File: config.mk
export PLATFORM = asap7
export DESIGN_NAME = manhattan_update_sequencer
export DESIGN_NICKNAME = d
export VERILOG_FILES = /design/src/rtl/manhattan_update_sequencer.sv
export SDC_FILE = /design/constraint.sdc
export NUM_CORES = 1
export LEC_CHECK = 0
export ABC_AREA = 1
export BUFFER_PORTS_ARGS = -buffer_cell BUFx2_ASAP7_75t_R
export CAP_MARGIN = 30
export CORE_ASPECT_RATIO = 0.9
export CORE_MARGIN = 1.5
export CORE_UTILIZATION = 35
export CORNER = TC
export CTS_BUF_LIST = BUFx8_ASAP7_75t_R BUFx16f_ASAP7_75t_R
export DETAILED_ROUTE_END_ITERATION = 10
export GPL_TIMING_DRIVEN = 0
export HOLD_SLACK_MARGIN = 5.0
export PLACE_DENSITY_LB_ADDON = 0.2
export SETUP_SLACK_MARGIN = 10.0
export SLEW_MARGIN = 5
export SYNTH_ARGS = -nofsm -noshare
export SYNTH_HDL_FRONTEND = slang
export SYNTH_SLANG_ARGS = --single-unit
export TNS_END_PERCENT = 100
File: constraint.sdc
# times in ps, capacitances in fF
create_clock -name clk -period 1000 [get_ports clk]
set_clock_uncertainty 20 [all_clocks]
set_input_delay 200 -clock clk [delete_from_list [all_inputs] [get_ports clk]]
set_output_delay 200 -clock clk [all_outputs]
set_load 10 [all_outputs]
File: src/rtl/manhattan_update_sequencer.sv
// Manhattan weight-update sequencer: walks the weight RAM, pairs each weight with a
// gradient, drives the updater for a fixed latency and writes the result back.
module manhattan_update_sequencer #(
    parameter int unsigned BIT_WIDTH      = 32,
    parameter int unsigned EXTRA_BITS     = 2,
    parameter int unsigned NUM_WEIGHTS    = 8,
    parameter int unsigned ADDR_WIDTH     = 3,
    parameter int unsigned UPDATE_LATENCY = 2,
    parameter logic [BIT_WIDTH+EXTRA_BITS-1:0] ETA_INIT = {2'b01, 32'h3A83126F}
) (
    input  logic                             clk,
    input  logic                             rst,
    input  logic                             start,
    input  logic                             eta_decay_en,
    input  logic [BIT_WIDTH+EXTRA_BITS-1:0]  grad_data,
    input  logic                             grad_valid,
    output logic                             grad_ready,
    output logic [ADDR_WIDTH-1:0]            wmem_raddr,
    input  logic [BIT_WIDTH+EXTRA_BITS-1:0]  wmem_rdata,
    output logic                             wmem_we,
    output logic [ADDR_WIDTH-1:0]            wmem_waddr,
    output logic [BIT_WIDTH+EXTRA_BITS-1:0]  wmem_wdata,
    output logic                             Manhattan_Enable,
    output logic [BIT_WIDTH+EXTRA_BITS-1:0]  Old_Weights,
    output logic [BIT_WIDTH+EXTRA_BITS-1:0]  eta,
    output logic [BIT_WIDTH+EXTRA_BITS-1:0]  Differentiated_Error,
    input  logic [BIT_WIDTH+EXTRA_BITS-1:0]  Updated_Weights,
    input  logic [BIT_WIDTH+EXTRA_BITS-1:0]  New_eta,
    output logic                             busy,
    output logic                             done,
    output logic                             update_err
);

    localparam int unsigned W     = BIT_WIDTH + EXTRA_BITS;
    localparam int unsigned CNT_W = (UPDATE_LATENCY > 1) ? $clog2(UPDATE_LATENCY) : 1;
    localparam logic [ADDR_WIDTH-1:0] LAST_ADDR = ADDR_WIDTH'(NUM_WEIGHTS - 1);
    localparam logic [CNT_W-1:0]      LAST_CNT  = CNT_W'(UPDATE_LATENCY - 1);

    typedef enum logic [2:0] {
        S_IDLE, S_FETCH, S_WAIT_GRAD, S_UPDATE, S_WRITE, S_DONE
    } state_t;

    state_t                state;
    logic [ADDR_WIDTH-1:0] addr;
    logic [CNT_W-1:0]      cnt;
    logic [W-1:0]          new_eta_q;
    logic                  result_bad;

    // Exception tags 10 (inf) and 11 (NaN) both have the top tag bit set.
    assign result_bad = Updated_Weights[W-1];

    // Pass sequencer: state, address walk, updater handshake and write-back.
    always_ff @(posedge clk or posedge rst) begin
        if (rst) begin
            state                <= S_IDLE;
            addr                 <= '0;
            cnt                  <= '0;
            new_eta_q            <= '0;
            grad_ready           <= 1'b0;
            wmem_raddr           <= '0;
            wmem_we              <= 1'b0;
            wmem_waddr           <= '0;
            wmem_wdata           <= '0;
            Manhattan_Enable     <= 1'b0;
            Old_Weights          <= '0;
            eta                  <= ETA_INIT;
            Differentiated_Error <= '0;
            busy                 <= 1'b0;
            done                 <= 1'b0;
            update_err           <= 1'b0;
        end else begin
            done    <= 1'b0;
            wmem_we <= 1'b0;
            case (state)
                S_IDLE: begin
                    if (start) begin
                        addr       <= '0;
                        wmem_raddr <= '0;
                        busy       <= 1'b1;
                        update_err <= 1'b0;
                        state      <= S_FETCH;
                    end
                end
                S_FETCH: begin
                    grad_ready <= 1'b1;
                    state      <= S_WAIT_GRAD;
                end
                S_WAIT_GRAD: begin
                    if (grad_valid && grad_ready) begin
                        grad_ready           <= 1'b0;
                        Old_Weights          <= wmem_rdata;
                        Differentiated_Error <= grad_data;
                        Manhattan_Enable     <= 1'b1;
                        cnt                  <= '0;
                        state                <= S_UPDATE;
                    end
                end
                S_UPDATE: begin
                    if (cnt == LAST_CNT) begin
                        Manhattan_Enable <= 1'b0;
                        wmem_waddr       <= addr;
                        wmem_wdata       <= Updated_Weights;
                        wmem_we          <= ~result_bad;
                        if (result_bad) begin
                            update_err <= 1'b1;
                        end
                        if (addr == LAST_ADDR) begin
                            new_eta_q <= New_eta;
                        end
                        state <= S_WRITE;
                    end else begin
                        cnt <= cnt + CNT_W'(1);
                    end
                end
                S_WRITE: begin
                    if (addr == LAST_ADDR) begin
                        state <= S_DONE;
                    end else begin
                        addr       <= addr + ADDR_WIDTH'(1);
                        wmem_raddr <= addr + ADDR_WIDTH'(1);
                        state      <= S_FETCH;
                    end
                end
                S_DONE: begin
                    done <= 1'b1;
                    busy <= 1'b0;
                    if (eta_decay_en) begin
                        eta <= new_eta_q;
                    end
                    state <= S_IDLE;
                end
                default: state <= S_IDLE;
            endcase
        end
    end

endmodule

==> results of run 1 <==
## registers in the layout, summed over array words and instances, names as in the netlist, 3 cells and up
register and count:
eta 34, Differentiated_Error 34, new_eta_q 34, Old_Weights 34
wmem_wdata 34, wmem_waddr 3, addr 3, state 3
## path summary, 6_finish.rpt
| path | from | endpoint | slack (ps) | depth (start not counted) |
|---|---|---|---|---|
| min in group asynchronous | rst | Differentiated_Error[33] | 116 | 2 |
| setup / recovery | addr[0] | wmem_raddr[0] | 560 | 2 |
| setup reg to reg | state[1] | Old_Weights[10] | 690 | 6 |
| hold / removal | busy | busy | 37 | 1 |
| max in group asynchronous | rst | wmem_wdata[13] | 684 | 4 |
| hold reg to reg | busy | busy | 37 | 1 |
## metrics by stage
| step | std cells | area [um2] | total power [mW] | util (%) | hold slack, ps |
|---|---|---|---|---|---|
| final | 1489 | 165 | 1.23 | 47.4 | 37.2 |
| after global routing | 1489 | 165 | 1.27 | 47.4 | 40.0 |
| after CTS | 1489 | 165 | 1.24 | 47.4 | 37.0 |
| after detailed placement | 1458 | 158 | 1.02 | 45.5 | 37.4 |
| after global placement | 1455 | 157 | 1.02 | 45.1 | 37.2 |
| after floorplan | 1037 | 132 | 0.880 | - | 35.0 |
## synth_stat cells (all sizes together)
cell type / instances
AND2: 3
AND3: 70
AO21: 142
AO31: 1
AOI21: 3
AOI211: 1
AOI22: 1
BUF: 47
DFFASRHQN: 186
INV: 225
NAND2: 16
NAND3: 1
NOR2: 78
OA21: 2
OAI21: 72
OR3: 1
OR4: 2
TIEHI: 1
## power groups by stage
| stage | sequential [mW] | combinational [mW] | clock (mW) |
|---|---|---|---|
| final | 0.354 | 0.654 | 0.220 |
| after global routing | 0.358 | 0.679 | 0.230 |
| after CTS | 0.354 | 0.660 | 0.223 |
| after detailed placement | 0.358 | 0.659 | 0 |
| after global placement | 0.361 | 0.656 | 0 |
| after floorplan | 0.356 | 0.524 | 0 |
## metal layers
metal,GRT usage [%],vias up
M3,13.9,566
M7,0,-
M4,5.43,217
M5,3.53,0
M1,-,3398
M6,0,0
M2,16.2,4771
## logic make-up (layout without fill, tap and decap cells)
family                 Yosys count  count (layout)  share of synthesized area [%]
AO/OA/AOI/OAI                  222             222                           18.2
buffers and inverters          272             594                           12.1
flip-flops                     186             186                           57.0
other                            1             186                         0.0354
AND/OR/NAND/NOR                171             171                           12.6
## area by class of cell
cell class,instances,area share [%]
clock inverters,11,0.532
repair buffers,291,13.6
well taps,130,2.30
flip-flops and latches,186,42.8
multi-input cells,393,23.2
tie cells,186,4.94
plain buffers,47,3.07
inverters,225,6.06
clock buffers,20,3.54
==> run_results.csv, run 1 <==
group,metric,value,unit
yosys,syn_area_per_cell,0.145,um2
yosys,synth_cell_types,28,
power_and_ir_drop,power.density,7460,mW/mm2
layout,seqCellArea,70.5,um2
layout,final_cell_mix,"BUFx2, INVx1, DFFASRHQNx1, TIEHIx1, AO21x1",
setup_path,endpoint_kind,"output pin",
yosys,synthTopCellsByArea,"DFFASRHQNx1, INVx1, AO21x1, OAI21x1, NOR2x1",
cts,cts_buffer_depth,2,
cts,path_clk_slew,14,ps
yosys,netlist_area,124,um2
layout,fill_cells,1875,
grt,grt_util_all_layers,7.86,%
floorplanning,coreArea,347,um2
cts,cts_sinks,186,
setup_path,cp_cell_sequence,"INVx1, BUFx2",
layout,multi_input_area,38.1,um2
cts,cts_buffers,17,
layout,n_antenna_cell,0,
yosys,seq_area_frac_synth,57.0,%
route,firstDrtPassIters,4,
timing,setup_tns,0,ps
placement,post-place-ws,610,ps
flow_run,drv_cap,0,
setup_path,crit_buf_inv,2,
route,m3_length,1330,um
placement,finalWeightedCongestion,0.564,
cts,htreeDepth,4,
yosys,synth_cells,852,
timing,setup_ws,560,ps
timing,finalCriticalPeriod,440,ps
setup_path,crit_family,"flip-flops",
setup_path,worstPathMaxFanout,4,
timing,rsz0062_at_grt,"false",
route,top_layer,"M5",
power_and_ir_drop,combPwrFrac,53.3,%
route,avgRoutedWirePerCell,2.06,um
placement,post-dp-hpwl,2390,um
power_and_ir_drop,power_leakage,121,nW
route,drt-total-wl,3070,um
route,route.m4.wl,403,um
route,viasPerCell,6.01,
timing,fin_crit_sh,44.0,%
power_and_ir_drop,pwr-share-seq,28.8,%
layout,drive_above_1_share,31.4,%
route,ant_nets,0,
route,drc_errors,0,
timing,worst_pin_slew,130,ps
grt,grt_pass1_vias,8471,
grt,grt_max_degree,54,
layout,nets,1488,
cts,clk_latency,81,ps
grt,grt_pass1_wl,4720,um
timing,relSlewSlack,59.3,%
power_and_ir_drop,sw_frac_of_total,48.1,%
yosys,yosys.area.top_type,"DFFASRHQNx1",
power_and_ir_drop,irDropWorstVdd,0.00212,V
setup_path,cpPeakStageDelay,70,ps
cts,cts_resized,0,
power_and_ir_drop,p_sw,0.590,mW
setup_path,start_kind,"register",
layout,final_common_cell,"BUFx2",
cts,postCtsSetupBuffers,0,
cts,cts.root.buffer_cell,"BUFx8",
layout,syn_to_final_growth,33.1,%
power_and_ir_drop,clock_power_share,17.9,%
cts,cts_hold_buf,0,
setup_path,worstPathRequired,780,ps
status,status,"finished clean",
floorplanning,start_util,35.6,%
grt,grt_overflow_total,0,
setup_path,cp_slowest_cell,"DFFASRHQNx1",
yosys,ys_warn_count,1,
route,m2Wirelength,1110,um
route,vias,8952,
placement,io_buffers,288,
floorplanning,die_h,20.8,um
worst_hold_path,hold_class,"reg2reg",
floorplanning,io_pins,289,
power_and_ir_drop,p_int,0.637,mW
timing,finalHoldViolations,0,
route,drtIter0Drc,208,
floorplanning,die_area,475,um2
cts,cts_tree,"done",
yosys,synth_top_area_share,57.0,%
yosys,synth_seq_cells,186,
setup_path,critPathKind,"reg2out",
timing,finalSetupViolations,0,
timing,slew_viol_final,0,
floorplanning,dieWidth,22.8,um
timing,fmax,2270,MHz
floorplanning,row_count,65,
setup_path,critical_path_arrival,220,ps
Power figures use the tool's default switching activity.
==> run 2, diff against run 1 <==
==> constraint.sdc (replaced) <==
# times in ps, capacitances in fF
create_clock -name clk -period 420 [get_ports clk]
set_clock_uncertainty 20 [all_clocks]
set_input_delay 84 -clock clk [delete_from_list [all_inputs] [get_ports clk]]
set_output_delay 84 -clock clk [all_outputs]
set_load 10 [all_outputs]
==> run_results.csv, run 2 (synthesis results as in run 1) <==
group,metric,value,unit
layout,instances_no_fill,1554,
setup_path,endpoint_kind,"output pin",
cts,cts_buffer_depth,2,
timing,fmax,3080,MHz
setup_path,critical_path_arrival,221,ps
power_and_ir_drop,power.density,17300,mW/mm2
grt,grtUsagem4,5.44,%
cts,cts_buffers,17,
cts,cts_sinks,186,
setup_path,critPathKind,"reg2out",
grt,grt_pass1_wl,4770,um
placement,io_buffers,288,
floorplanning,die_area,475,um2
route,vias,9076,
grt,grt_use_m3,14.8,%
floorplanning,dieWidth,22.8,um
placement,finalWeightedCongestion,0.559,
timing,rsz0062_at_grt,"false",
route,avgRoutedWirePerCell,1.97,um
power_and_ir_drop,combPwrFrac,53.5,%
power_and_ir_drop,power.total,2.93,mW
setup_path,worstPathMaxFanout,4,
grt,grt_util_all_layers,7.93,%
grt,grt_max_degree,72,
layout,nets,1552,
setup_path,cpPeakStageDelay,71,ps
status,status,"finished clean",
floorplanning,start_util,35.6,%
cts,htreeDepth,4,
timing,finalCriticalPeriod,325,ps
setup_path,start_kind,"register",
route,firstDrtPassIters,4,
cts,path_clk_slew,14,ps
layout,final_cell_area,169,um2
layout,drive_above_1_share,34.6,%
grt,grt_pass1_vias,8771,
floorplanning,die_h,20.8,um
placement,post-place-ws,110,ps
route,drt-total-wl,3070,um
timing,relSlewSlack,60.7,%
worst_hold_path,hold_class,"in2reg",
timing,finalHoldViolations,0,
route,ant_nets,0,
route,drc_errors,0,
floorplanning,coreArea,347,um2
layout,n_antenna_cell,0,
setup_path,worstPathRequired,316,ps
cts,postCtsSetupBuffers,0,
layout,syn_to_final_growth,36.8,%
placement,post-place-cells,1457,
timing,finalSetupViolations,0,
timing,fin_crit_sh,77.3,%
grt,gr-usage-m2,16.0,%
timing,setup_ws,95.2,ps
power_and_ir_drop,p_sw,1.42,mW
flow_run,drv_cap,0,
placement,post-dp-hpwl,2370,um
power_and_ir_drop,sw_frac_of_total,48.4,%
power_and_ir_drop,irDropWorstVdd,0.00536,V
cts,clk_latency,81,ps
power_and_ir_drop,pwr-share-seq,28.8,%
cts,cts.root.buffer_cell,"BUFx8",
timing,slew_viol_final,0,
grt,top_usage_layer,"M2",
grt,grt_overflow_total,0,
cts,cts_tree,"done",
layout,final_cell_mix,"BUFx2, INVx1, DFFASRHQNx1, TIEHIx1, AO21x1",
placement,placed_area,157,um2
floorplanning,row_count,65,
timing,worst_pin_slew,126,ps
power_and_ir_drop,power_leakage,125,nW
route,drtIter0Drc,201,
power_and_ir_drop,clock_power_share,17.8,%
power_and_ir_drop,p_int,1.51,mW
floorplanning,io_pins,289,
setup_path,cp_cell_sequence,"INVx1, BUFx2",
route,viasPerCell,5.84,
layout,final_common_cell,"BUFx2",
layout,fill_cells,1906,
setup_path,cp_slowest_cell,"DFFASRHQNx1",
==> run 2: metal layers <==
layer,part of all wire (%),routed length [um]
M7,0,0
M6,0,0
M5,6.4,197
M4,13,403
M3,45,1370
M2,36,1100
==> run 2: worst max-delay path: cells and delay by family, from the launching register on <==
| kind | cells | cell delay (ps) |
|---|---|---|
| buffers and inverters | 2 | 69 |
| flip-flops | 1 | 71 |
==> run 2: power groups by stage <==
| stage | clock network, mW | logic [mW] | registers [mW] |
|---|---|---|---|
| floorplan | 0 | 1.25 | 0.844 |
| global placement | 0 | 1.56 | 0.853 |
| detailed placement | 0 | 1.57 | 0.852 |
| CTS | 0.530 | 1.58 | 0.843 |
| global route | 0.544 | 1.63 | 0.853 |
| finish | 0.520 | 1.57 | 0.842 |
==> run 2: area by class of cell <==
type,count,area (um2),share of cell area [%]
Sequential cell,186,70.5,41.7
Clock inverter,14,1.41,0.836
Multi-Input combinational cell,393,38.1,22.5
Buffer,47,5.04,2.98
Tap cell,130,3.79,2.24
Timing Repair Buffer,355,26.6,15.7
Inverter,225,10.0,5.92
Tie cell,186,8.14,4.81
Clock buffer,18,5.48,3.24
==> run 2: metrics by stage <==
stage                     utilization (%)  hold slack (ps)  TNS [ps]
after global placement               45.1             37.1      -563
after floorplan                         -             35.0         0
after detailed placement             45.4             37.2         0
after CTS                            48.7             5.28         0
final                                48.7             8.98         0
after global routing                 48.7             5.02         0
==> run 2: worst paths after layout <==
path / from / cells past startpoint / slack [ps] / to
worst max-delay path: addr[0] / 2 / 95 / wmem_raddr[0]
worst min-delay path: Updated_Weights[0] / 2 / 9 / wmem_wdata[0]
worst max register to register: state[1] / 6 / 109 / Differentiated_Error[0]
worst min register to register: busy / 1 / 37 / busy
max in group asynchronous: rst / 4 / 228 / eta[12]
min in group asynchronous: rst / 3 / 14 / wmem_wdata[20]
==> run 2: what timing repair did <==
item,4_1_cts,5_1_grt
hold buffers,64,1
endpoints found under the hold margin,88,1
gates resized for setup,0,0
